**src/rtl/word_demux_buf.sv**
```systemverilog
// word_demux_buf
//   Steers a single 64-bit word stream to one of two consumers, picked per word by
//   i_in_sel. Each destination owns a DEPTH-entry FIFO, so a stalled consumer only
//   blocks words headed for its own queue.
//
// Ports
//   i_clk                 clock, all state updates on the rising edge
//   i_reset               synchronous active-high reset
//   i_flush               synchronous clear of both queues (reset has priority)
//   i_in_valid/o_in_ready producer handshake; i_in_sel picks the queue, i_in_data payload
//   o_outN_valid          queue N non-empty
//   i_outN_ready          consumer N pops the head when valid & ready
//   o_outN_data           head of queue N (first-word-fall-through), '0 when empty
//   o_countN              occupancy of queue N
module word_demux_buf #(
    parameter int unsigned DEPTH = 2
) (
    input  logic                    i_clk,
    input  logic                    i_reset,
    input  logic                    i_flush,
    input  logic                    i_in_valid,
    output logic                    o_in_ready,
    input  logic                    i_in_sel,
    input  logic [63:0]             i_in_data,
    output logic                    o_out0_valid,
    input  logic                    i_out0_ready,
    output logic [63:0]             o_out0_data,
    output logic                    o_out1_valid,
    input  logic                    i_out1_ready,
    output logic [63:0]             o_out1_data,
    output logic [$clog2(DEPTH):0]  o_count0,
    output logic [$clog2(DEPTH):0]  o_count1
);

    localparam int unsigned AW = $clog2(DEPTH);
    localparam int unsigned CW = AW + 1;
    localparam logic [CW-1:0] FULL = CW'(DEPTH);

    logic [63:0]   r_mem    [2][DEPTH];
    logic [AW-1:0] r_rd_ptr [2];
    logic [AW-1:0] r_wr_ptr [2];
    logic [CW-1:0] r_count  [2];

    logic       w_clear;
    logic       w_accept;
    logic [1:0] w_out_ready;
    logic [1:0] w_out_valid;
    logic [1:0] w_pop;
    logic [1:0] w_push;
    logic [1:0] w_room;

    always_comb begin
        w_clear     = i_reset | i_flush;
        w_out_ready = {i_out1_ready, i_out0_ready};
        w_out_valid = '0;
        w_pop       = '0;
        w_room      = '0;
        for (int q = 0; q < 2; q++) begin
            w_out_valid[q] = (r_count[q] != '0);
            // A pop in a reset/flush cycle is discarded.
            w_pop[q]       = w_out_valid[q] & w_out_ready[q] & ~w_clear;
            // A full queue still has room when its head leaves this cycle.
            w_room[q]      = (r_count[q] < FULL) | w_pop[q];
        end
        o_in_ready       = ~w_clear & w_room[i_in_sel];
        w_accept         = i_in_valid & o_in_ready;
        w_push           = '0;
        w_push[i_in_sel] = w_accept;
    end

    // Pointers and occupancy. Pointer wrap is free because DEPTH is a power of two.
    always_ff @(posedge i_clk) begin
        for (int q = 0; q < 2; q++) begin
            if (w_clear) begin
                r_rd_ptr[q] <= '0;
                r_wr_ptr[q] <= '0;
                r_count[q]  <= '0;
            end else begin
                if (w_push[q]) begin
                    r_wr_ptr[q] <= r_wr_ptr[q] + 1'b1;
                end
                if (w_pop[q]) begin
                    r_rd_ptr[q] <= r_rd_ptr[q] + 1'b1;
                end
                unique case ({w_push[q], w_pop[q]})
                    2'b10:   r_count[q] <= r_count[q] + 1'b1;
                    2'b01:   r_count[q] <= r_count[q] - 1'b1;
                    default: r_count[q] <= r_count[q];
                endcase
            end
        end
    end

    // Storage needs no reset: reads are masked by the valid flag.
    always_ff @(posedge i_clk) begin
        for (int q = 0; q < 2; q++) begin
            if (w_push[q]) begin
                r_mem[q][r_wr_ptr[q]] <= i_in_data;
            end
        end
    end

    always_comb begin
        o_out0_valid = w_out_valid[0];
        o_out1_valid = w_out_valid[1];
        o_out0_data  = w_out_valid[0] ? r_mem[0][r_rd_ptr[0]] : '0;
        o_out1_data  = w_out_valid[1] ? r_mem[1][r_rd_ptr[1]] : '0;
        o_count0     = r_count[0];
        o_count1     = r_count[1];
    end

    a_count0_bound : assert property (@(posedge i_clk) disable iff (i_reset)
        r_count[0] <= FULL);
    a_count1_bound : assert property (@(posedge i_clk) disable iff (i_reset)
        r_count[1] <= FULL);

endmodule

```
**config.mk**
```make
export PLATFORM = ihp-sg13g2
export DESIGN_NAME = word_demux_buf
export DESIGN_NICKNAME = d
export VERILOG_FILES = /design/src/rtl/word_demux_buf.sv
export SDC_FILE = /design/constraint.sdc
export NUM_CORES = 1
export LEC_CHECK = 0
export ABC_AREA = 1
export BUFFER_PORTS_ARGS = -buffer_cell sg13g2_buf_4
export CORE_ASPECT_RATIO = 0.7
export CORE_UTILIZATION = 35
export DETAILED_ROUTE_END_ITERATION = 7
export PLACE_DENSITY = 0.58
export SLEW_MARGIN = 30
export SYNTH_ARGS = -nofsm -noshare
export SYNTH_HDL_FRONTEND = slang
export SYNTH_SLANG_ARGS = --single-unit
```
**constraint.sdc**
```tcl
create_clock -name i_clk -period 3.8 [get_ports i_clk]
set_input_delay 0.76 -clock i_clk [delete_from_list [all_inputs] [get_ports i_clk]]
set_output_delay 0.76 -clock i_clk [all_outputs]
set_load 0.05 [all_outputs]
```
[Word-level counts from Yosys, hierarchy flattened]
Memory sizes are Yosys's and may differ from the RTL's.
Index checks and enable logic that the tools add are counted.
Storage, ports and cells
  flip-flop bits (word level): 0
  output and inout port bits: 135
  memories kept: 4
  input port bits: 71
  RAM bits: 264
Memories
  r_mem: words 2, width 128, rd ports 2, clocked after memory_dff 0, write ports 1, line 39  | logic [63:0] r_mem [2][DEPTH];
  r_count: words 2, width 2, rd ports 2, clocked after memory_dff 0, write ports 2, line 42  | logic [CW-1:0] r_count [2];
  r_rd_ptr: words 2, width 1, rd ports 2, clocked after memory_dff 0, write ports 2, line 40  | logic [AW-1:0] r_rd_ptr [2];
  r_wr_ptr: words 2, width 1, rd ports 2, clocked after memory_dff 0, write ports 2, line 41  | logic [AW-1:0] r_wr_ptr [2];
Operators by class
  reductions and logical operators: 8
  order comparisons: 10
  mux-type cells: 63
  equal/unequal tests: 4
  add/sub/neg operators: 8
  bitwise logic cells: 25
Operators by type and width (count)
  2-to-1 mux 64 bit: 10
  2-to-1 mux 128 bit: 4
  demux 64 bit (select 1 bit): 2
  OR reduction 128 bit: 1
  2-to-1 mux 1 bit: 40
  bitwise OR 1 bit: 13
  2-to-1 mux 2 bit: 6
  greater-or-equal comparator 2 bit, second input constant: 4
  inverter 1 -> 2 bit: 4
  AND 1 bit: 6
  adder 1 bit, second input constant: 4
  adder 2 x 1 -> 2 bit, second input constant: 2
  == test 2 x 1 -> 1 bit, second input constant: 2
  == test 2 bit, second input constant: 2
  less-than comparator 2 x 1 -> 1 bit, second input constant: 2
  less-than comparator 2 bit, second input constant: 2
  nonzero test 2 bit: 2
  OR reduction 2 bit: 2
  subtractor 2 x 1 -> 2 bit, second input constant: 2
  logical AND 1 bit: 3
  AND 2 bit: 1
  less-than comparator 1 x 2 -> 1 bit, second input constant: 1
  demux 1 bit (select 1 bit): 1
  greater-or-equal comparator 1 bit, second input constant: 1
  inverter 1 bit: 1

[Depth between registers and ports, before layout]
Gate-level depths: netlist of the first run.
  depth after elaboration: 16
  mapped depth: 11
  gate-level depth less buffers: 11

[Worst setup path after synthesis of the first run]
No wires, ideal clock.
  kind: input to output
  from: input port i_reset
  to: output port o_in_ready
  slack: 1748 ps
  data required time: 3040 ps
  arrival time: 1292 ps
  cell stages on the path: 3
  path buffers: 0
  cell sequence: nor2_2 > nand2_2 > nor2b_1
On the way
  longest elaborated chain between the ends: 7
  elaborated cells on any way between the ends: 9
RTL lines
  start: declaration: line 19  | input logic i_reset,
  bitwise OR 1 bit *: line 53  | w_clear = i_reset | i_flush;
  inverter 1 bit *: line 61, 65
  AND 1 bit: line 61  | w_pop[q] = w_out_valid[q] & w_out_ready[q] & ~w_clear;
  bitwise OR 1 bit: line 63  | w_room[q] = (r_count[q] < FULL) | w_pop[q];
  2-to-1 mux 1 bit (not written as such) (2 in a row): line 65  | o_in_ready = ~w_clear & w_room[i_in_sel];
  AND 1 bit *: line 65
  end: declaration: line 22  | output logic o_in_ready,
Every way passes the cells marked *; elsewhere a longest branch is shown, timed or not. The select of a mux whose other input is x is not followed.

==> summary.txt, run 1 <==
Drt initial violations - 403
Non-Filler Instances - 1953
CTS Root Cell - buf_16
Synth-to-layout area growth - 30.76%
Routability-driven placement congestion ratio - 0.5216
Max-fanout violation count - 0
Final setup fails - 0
Top-count cell post-synth - o21ai_1
CTS resizes - 0
Synth cell types - 24
Max-slew violations - 0
Peak supply drop - 8.072 mV
Final nets - 2019
Peak Freq - 391.1 MHz
Final worst clock skew - 6.948 ps
Main synth FF type - dfrbpq_1
Die Wd - 338.3 um
RR Startpoint - r_count[0][1]
Area contributors post-synth - dfrbpq_1 (57%), o21ai_1 (13%), nand2_1 (6.7%), a21oi_1 (5.8%), inv_1 (5.0%)
Core Util, Final - 46.81%
# port buffers - 205
Setup Crit Path Kind - flip-flop to output pin
Avg WL per Cell - 23.88 um
First-pass GRT wire length - 72.19 mm
Slowest stage delay, CP - 240 ps
I/O Pins - 206
Type of origin of the critical path - flip-flop
Critical R2R Capture - r_mem[0][94]
CTS Hold Bufs - 0
H-tree depth - 3
N_taps - 0
Setup tns final - 0 ps
Least-Margin Pin Slew - 441.3 ps
Drt total wl - 46.64 mm
Leakage power - 2.279 uW
Synth Cell Area - 0.02254 mm^2
DR vias/cell - 5.137
Flop-to-flop setup slack - 2080 ps
Worst Setup SP - r_count[1][1]
Deepest clock path buffer count - 3
Later-pin clock latency in the skew report - 260 ps
Total GRT Usage - 7.250%
Critical path data arrival time - 1800 ps
DRC Markers - 0
Area leader, netlist - dfrbpq_1
CP Cell Sequence - nor2_1 > inv_1 > buf_1 > buf_1 > buf_1 > o21ai_1 > a21oi_1 > buf_4
Antenna diodes - 0
Final Critical Period - 2557 ps
Largest net degree at the start of global routing - 9
Placed cells - 1904
Max-slew headroom - 82.40%
Mean Syn Cell Area - 16.18 um^2
Final WS setup - 1243 ps
ANT nets after route - 0
Post-Synthesis Cells - 1393
Vias - 10.03k
Rows - 55
Pre-CTS setup slack - 1330 ps
CP max-delay cell - buf_1
Sequential share of the synthesized area - 57.37%
Unrepaired setup endpoints after global routing - false
Die Area - 0.08369 mm^2
Ys Warns - 1
Clk sink count - 264
Vias in the first global route - 10.77k
CP Max Fanout - 8
Die Y - 247.3 um
Share of layout cells above drive strength 1 - 16.28%
Pre-antenna DRT Iters - 4
Final hold violation count - 0
Critical Path Most Common Cell - buf_1
CTS tree - done
Status - finished, final reports clean
Area of the core - 0.06297 mm^2
Cell Pwr Density - 273.2 mW/mm^2
GRT Residual Overflow - 0
Initial Utilization - 35.80%
HPWL after DPL - 37.58 mm
CTS buffer count - 42
Worst EP required - 3040 ps
Initial antenna violation count - 0
Clock Pin Slew Worst Setup and Hold Paths - 30 ps
Worst setup EP type - output pin
Hold crit path type - flip-flop to flip-flop
CP endpoint - o_out1_data[13]
Post-synth top area share - 57.37%
Seq cells post-synth - 264
Number of max-cap violations - 0
R2R depth - 10
# Post-CTS Setup Buffers - 0
Fin crit share - 67.29%
Synth cell count leaders - o21ai_1 (322), dfrbpq_1 (264), nand2_1 (209), inv_1 (208), a21oi_1 (144)
## sequential cells by signal (all words and copies together) (netlist names)
register	cells
r_rd_ptr	2
r_mem	256
r_count	4
r_wr_ptr	2
## critical path, delay by kind of cell (launching register included)
family	cells	cell delay, ps
and+or+nand+nor	1	90
AOI/OAI and AO/OA	2	210
DFF	1	220
buffers and inverters	5	1000
## through the flow
stage	hold slack, ps	total power, uW	area (um^2)
final	285.3	8053	29480
after global routing	295.9	8342	29480
after CTS	288.8	8107	29480
after detailed placement	281.2	5335	27260
after global placement	277.7	5308	27260
after floorplan	267.9	5004	24450
## metal layers
metal | vias to the layer above | track usage (%) | wire (um)
Metal4 | 2 | 0 | 176
Metal5 | - | 0 | 68
Metal3 | 43 | 13.26 | 22900
Metal1 | 5559 | - | -
Metal2 | 4428 | 15.89 | 23500
## cells by family (layout without fill, tap and decap cells)
| family | after synthesis | count (layout) | synth area share [%] |
|---|---|---|---|
| flip-flops | 264 | 264 | 57.37 |
| other | 1 | 264 | 0.03219 |
| XOR/XNOR | 1 | 1 | 0.06439 |
| AND/OR/NAND/NOR | 300 | 300 | 9.915 |
| AO/OA/AOI/OAI | 516 | 516 | 21.97 |
| buffers and inverters | 310 | 607 | 10.57 |
| multiplexers | 1 | 1 | 0.08048 |
## how the worst min path moves through the flow
| stage | slack (ps) | cells past startpoint | endpoint | start |
|---|---|---|---|---|
| after global placement | 280 | 2 | r_mem[0][178] | r_mem[0][178] |
| after detailed placement | 280 | 2 | r_mem[0][189] | r_mem[0][189] |
| after CTS | 290 | 2 | r_mem[0][132] | r_mem[0][132] |
| final | 290 | 2 | r_mem[0][177] | r_mem[0][177] |
| after floorplan | 270 | 2 | r_mem[0][128] | r_mem[0][128] |
| after global routing | 300 | 2 | r_mem[0][158] | r_mem[0][158] |
## cell type report
type	instances	area, um^2
Inverter	208	1132
Fill cell	3753	33490
Tie cell	264	1916
Timing Repair Buffer	350	4053
Clock buffer	49	2223
Multi-Input combinational cell	818	7221
Sequential cell	264	12930
## cell usage in the layout, fill, tap and decap left out
| cell | n |
|---|---|
| nor2_2 | 2 |
| tiehi | 264 |
| nor2_1 | 70 |
| a21oi_1 | 144 |
| xnor2_1 | 1 |
| a21oi_2 | 50 |
| buf_2 | 6 |
| nand2_2 | 2 |
| nand2_1 | 209 |
| nor3_2 | 1 |
| nand2b_1 | 2 |
| dfrbpq_1 | 264 |
| nor4_1 | 1 |
| nor3_1 | 1 |
| o21ai_1 | 322 |
| buf_4 | 207 |
| inv_1 | 208 |
| nand3_1 | 10 |
| nor2b_1 | 1 |
| buf_1 | 137 |
| mux2_1 | 1 |
| buf_16 | 49 |
| nor2b_2 | 1 |
## power by group
| part | total [uW] | internal, uW | switching, uW |
|---|---|---|---|
| clock | 2750 | 1870 | 876 |
| sequential | 4440 | 4300 | 140 |
| combinational | 863 | 317 | 546 |
No activity file was read; power rests on OpenSTA's default activity.
==> run 2, diff against run 1 <==
--- a/config.mk
+++ b/config.mk
@@ -10,7 +10,7 @@
 export CORE_ASPECT_RATIO = 0.7
 export CORE_UTILIZATION = 35
 export DETAILED_ROUTE_END_ITERATION = 7
-export PLACE_DENSITY = 0.58
+export PLACE_DENSITY = 0.6
 export SLEW_MARGIN = 30
 export SYNTH_ARGS = -nofsm -noshare
 export SYNTH_HDL_FRONTEND = slang
==> constraint.sdc (replaced) <==
create_clock -name i_clk -period 2.2 [get_ports i_clk]
set_input_delay 0.44 -clock i_clk [delete_from_list [all_inputs] [get_ports i_clk]]
set_output_delay 0.44 -clock i_clk [all_outputs]
set_load 0.05 [all_outputs]
==> summary.txt, run 2 (synthesis gave the netlist of run 1 again) <==
Type of origin of the critical path - flip-flop
Commonest non-fill, non-tap cells in the layout - o21ai_1 (322), dfrbpq_1 (264), tiehi (264)
CTS tree - done
Setup Crit Path Kind - flip-flop to output pin
CP Max Fanout - 8
Pre-CTS setup slack - 172.6 ps
Number of max-cap violations - 0
Setup tns final - 0 ps
Clock power frac - 34.1%
Die Area - 0.08369 mm^2
Area of the core - 0.06297 mm^2
Largest net degree at the start of global routing - 9
Final worst clock skew - 4.043 ps
DRC Markers - 0
WHS Endpoint - r_mem[0][178]
Worst EP required - 1760 ps
Worst setup EP type - output pin
Peak supply drop - 5.641 mV
Deepest clock path buffer count - 3
Final setup fails - 0
Total GRT Usage - 7.391%
Antenna diodes - 0
Comb pwr share - 10.9%
Routability-driven placement congestion ratio - 0.5205
Synth-to-layout area growth - 32.75%
Initial Utilization - 35.80%
RR Startpoint - r_count[0][1]
I/O Pins - 206
Hold crit path type - flip-flop to flip-flop
# port buffers - 205
Final WS setup - 279.4 ps
Cell Pwr Density - 466.5 mW/mm^2
Net Sw Frac - 19.54%
Critical R2R Capture - r_mem[0][159]
H-tree depth - 3
Drt initial violations - 396
Initial antenna violation count - 0
Max-fanout violation count - 0
Hold path startpoint - r_mem[0][178]
Max FFs per register - 256
Avg WL per Cell - 24.13 um
Later-pin clock latency in the skew report - 260 ps
Die Y - 247.3 um
Fin crit share - 87.30%
CTS Hold Bufs - 0
Max-slew violations - 0
# Post-CTS Setup Buffers - 0
Fillers - 3659
Critical path data arrival time - 1480 ps
Least-Margin Pin Slew - 514.5 ps
CTS buffer count - 42
Pre-antenna DRT Iters - 4
Clock Pin Slew Worst Setup and Hold Paths - 20 ps
Flop-to-flop setup slack - 630 ps
Unrepaired setup endpoints after global routing - false
Placed cells - 1934
Leakage power - 2.272 uW
DR vias/cell - 5.112
Vias in the first global route - 11.01k
Reg power frac - 55.0%
Non-Filler Instances - 1983
R2R depth - 7
Drt total wl - 47.86 mm
Die Wd - 338.3 um
Internal - 11230 uW
Final nets - 2049
GRT Residual Overflow - 0
Hold WS - 286.5 ps
Peak Freq - 520.7 MHz
Final Critical Period - 1921 ps
Sw Pwr - 2729 uW
First-pass GRT wire length - 73.73 mm
HPWL after DPL - 38.48 mm
Status - finished, final reports clean
CTS Root Cell - buf_16
Hold depth - 2
Rows - 55
Final hold violation count - 0
ANT nets after route - 0
Final Power - 13960 uW
Clk sink count - 264
Share of layout cells above drive strength 1 - 17.90%
Max-slew headroom - 79.48%
N_taps - 0
Commonest non-fill, non-tap cell in the layout - o21ai_1
Vias - 10.14k
run 2: critical path, stage by stage, from the launching register on:
cell and delay [ps]:
dfrbpq_1 230, nor2_1 90, inv_1 100, buf_2 190, buf_1 230, o21ai_1 120
a21oi_1 100, buf_4 150
run 2: per-layer routing:
layer	part of all wire (%)	wire, um	GRT usage [%]	vias to the layer above
Metal1	-	-	-	5621
Metal2	50	23960	16.17	4469
Metal3	49	23640	13.54	48
Metal4	0.55	264	0	0
Metal5	0	0	0	-
run 2: repair_timing:
| action | in CTS | in global routing |
|---|---|---|
| endpoints found under the setup margin | 0 | 5 |
| gates resized for setup | 0 | 2 |
| hold endpoints to repair | 0 | 0 |
run 2: cell type report:
cell class	instances	area, um^2	share of cell area, %
inverters	208	1134	3.789
tie cells	264	1916	6.402
multi-input cells	818	7221	24.13
clock buffers	49	2223	7.427
flip-flops and latches	264	12930	43.22
repair buffers	380	4500	15.04
run 2: worst max path at each step:
stage / start / end / slack (ps) / cells after the start
5_1_grt: r_count[0][0] / o_out0_data[21] / 110 / 7
4_1_cts: r_count[1][1] / o_out1_data[39] / 90 / 7
3_3_place_gp: i_reset / r_mem[0][136] / 240 / 8
6_report: r_count[0][1] / o_out0_data[21] / 280 / 7
2_1_floorplan: r_count[0][1] / o_out0_data[14] / 520 / 6
3_5_place_dp: i_reset / r_mem[0][159] / 170 / 8
run 2: power by group through the flow:
stage / Sequential, uW / Combinational [uW] / Clock (uW)
after floorplan: 7640 / 1000 / 0
after global placement: 7700 / 1500 / 0
after detailed placement: 7720 / 1530 / 0
after CTS: 7680 / 1540 / 4810
after global routing: 7730 / 1700 / 4990
final: 7670 / 1520 / 4770
run 2: stage by stage:
stage | instance area [um^2] | utilization (%)
final | 29930 | 47.53
after global routing | 29930 | 47.53
after CTS | 29920 | 47.52
after detailed placement | 27700 | 43.99
after global placement | 27700 | 43.99
after floorplan | 24450 | -
==> run 3, diff against run 2 <==
--- a/config.mk
+++ b/config.mk
@@ -7,10 +7,11 @@
 export LEC_CHECK = 0
 export ABC_AREA = 1
 export BUFFER_PORTS_ARGS = -buffer_cell sg13g2_buf_4
-export CORE_ASPECT_RATIO = 0.7
+export CORE_ASPECT_RATIO = 1.2
+export CORE_MARGIN = 20
 export CORE_UTILIZATION = 35
 export DETAILED_ROUTE_END_ITERATION = 7
-export PLACE_DENSITY = 0.6
+export PLACE_DENSITY = 0.58
 export SLEW_MARGIN = 30
 export SYNTH_ARGS = -nofsm -noshare
 export SYNTH_HDL_FRONTEND = slang
==> constraint.sdc (replaced) <==
create_clock -name i_clk -period 2.4 [get_ports i_clk]
set_input_delay 0.48 -clock i_clk [delete_from_list [all_inputs] [get_ports i_clk]]
set_output_delay 0.48 -clock i_clk [all_outputs]
set_load 0.05 [all_outputs]
==> summary.txt, run 3 (synthesis gave the netlist of run 1 again) <==
Total GRT Usage - 7.094%
Commonest non-fill, non-tap cells in the layout - o21ai_1 (322), dfrbpq_1 (264), tiehi (264)
Area of the core - 0.06297 mm^2
Clk sink count - 264
Unrepaired setup endpoints after global routing - false
ANT nets after route - 0
Deepest clock path buffer count - 3
Peak Freq - 476.1 MHz
Leakage power - 2.269 uW
First-pass GRT wire length - 71.97 mm
CP Cell Sequence - nor2_1 > inv_1 > buf_8 > buf_8 > buf_1 > o21ai_1 > a21oi_1 > buf_4
Drt total wl - 47.00 mm
Initial antenna violation count - 0
Final hold violation count - 0
Max-slew violations - 0
Hold path startpoint - r_mem[0][180]
CP Max Fanout - 8
Slowest stage delay, CP - 220 ps
Vias in the first global route - 10.86k
Max-fanout violation count - 0
Worst setup EP type - output pin
Type of origin of the critical path - flip-flop
Max FFs per register - 256
CP max-delay cell - dfrbpq_1
Max-slew headroom - 88.60%
Final worst clock skew - 7.217 ps
CTS buffer count - 42
# Post-CTS Setup Buffers - 0
Avg WL per Cell - 23.72 um
Critical path data arrival time - 1620 ps
Pre-CTS setup slack - 452.3 ps
Peak supply drop - 11.31 mV
Least-Margin Pin Slew - 285.8 ps
CTS Hold Bufs - 0
Fin crit share - 87.51%
Die Y - 318.0 um
Synth-to-layout area growth - 31.45%
Worst Setup SP - r_count[1][1]
Die Wd - 271.7 um
I/O Pins - 206
Antenna diodes - 0
Largest net degree at the start of global routing - 9
Commonest non-fill, non-tap cell in the layout - o21ai_1
R2R depth - 10
GRT Residual Overflow - 0
Multi-input gate area - 0.007221 mm^2
Clock Pin Slew Worst Setup and Hold Paths - 30 ps
Pre-antenna DRT Iters - 4
Final WS setup - 299.7 ps
Hold depth - 2
DR vias/cell - 5.138
CTS tree - done
H-tree depth - 3
Rows - 72
Worst EP required - 1920 ps
Critical Path Most Common Cell - buf_8
Hold crit path type - flip-flop to flip-flop
Cell Pwr Density - 419.5 mW/mm^2
N_taps - 0
Vias - 10.18k
Final setup fails - 0
HPWL after DPL - 38.07 mm
Number of max-cap violations - 0
Reg area - 0.01293 mm^2
CTS resizes - 0
# port buffers - 205
Setup Crit Path Kind - flip-flop to output pin
Die Area - 0.08640 mm^2
Later-pin clock latency in the skew report - 300 ps
Routability-driven placement congestion ratio - 0.5176
Setup tns final - 0 ps
Final Power - 12430 uW
Final Critical Period - 2100 ps
Fillers - 3742
Drt initial violations - 271
CTS Root Cell - buf_8
Post-DP Area - 0.02761 mm^2
Status - finished, final reports clean
DRC Markers - 0
Final nets - 2047
Initial Utilization - 35.80%
RR Startpoint - r_count[1][1]
Share of layout cells above drive strength 1 - 16.86%
Design area - 0.02963 mm^2
-- run 3: power breakdown --
part,internal [uW],switching [uW]
Clock,2690,1330
Sequential,6800,221
Combinational,518,865
Total,10000,2420
-- run 3: final cells by class --
cell class,instances,share of cell area [%]
clock buffers,49,6.839
inverters,208,3.821
multi-input cells,818,24.37
flip-flops and latches,264,43.64
tie cells,264,6.465
repair buffers,378,14.87
-- run 3: final timing paths --
| path | to | slack, ps |
|---|---|---|
| worst max-delay path | o_out1_data[38] | 300 |
| worst min-delay path | r_mem[0][180] | 290 |
| worst max register to register | r_mem[0][29] | 900 |
| worst min register to register | r_mem[0][180] | 290 |
-- run 3: worst max-delay path, delay by kind of cell (launching register included) --
kind            cells  cell delay [ps]
buf+inv             5              770
simple gates        1              100
compound gates      2              220
flops               1              220
-- run 3: metal layers --
metal / up-vias / routed length [um] / GRT usage, %
Metal1: 5623 / - / -
Metal2: 4478 / 25150 / 16.87
Metal3: 69 / 21410 / 11.94
Metal4: 9 / 402 / 0
Metal5: - / 34 / 0
-- run 3: per-stage QoR --
| stage | std cells | util [%] | hold slack, ps |
|---|---|---|---|
| final | 1981 | 47.06 | 285.4 |
| after global placement | 1932 | 43.85 | 277.3 |
| after floorplan | 1656 | - | 267.9 |
| after CTS | 1981 | 47.06 | 289.1 |
| after detailed placement | 1932 | 43.85 | 280.8 |
| after global routing | 1981 | 47.06 | 292.1 |
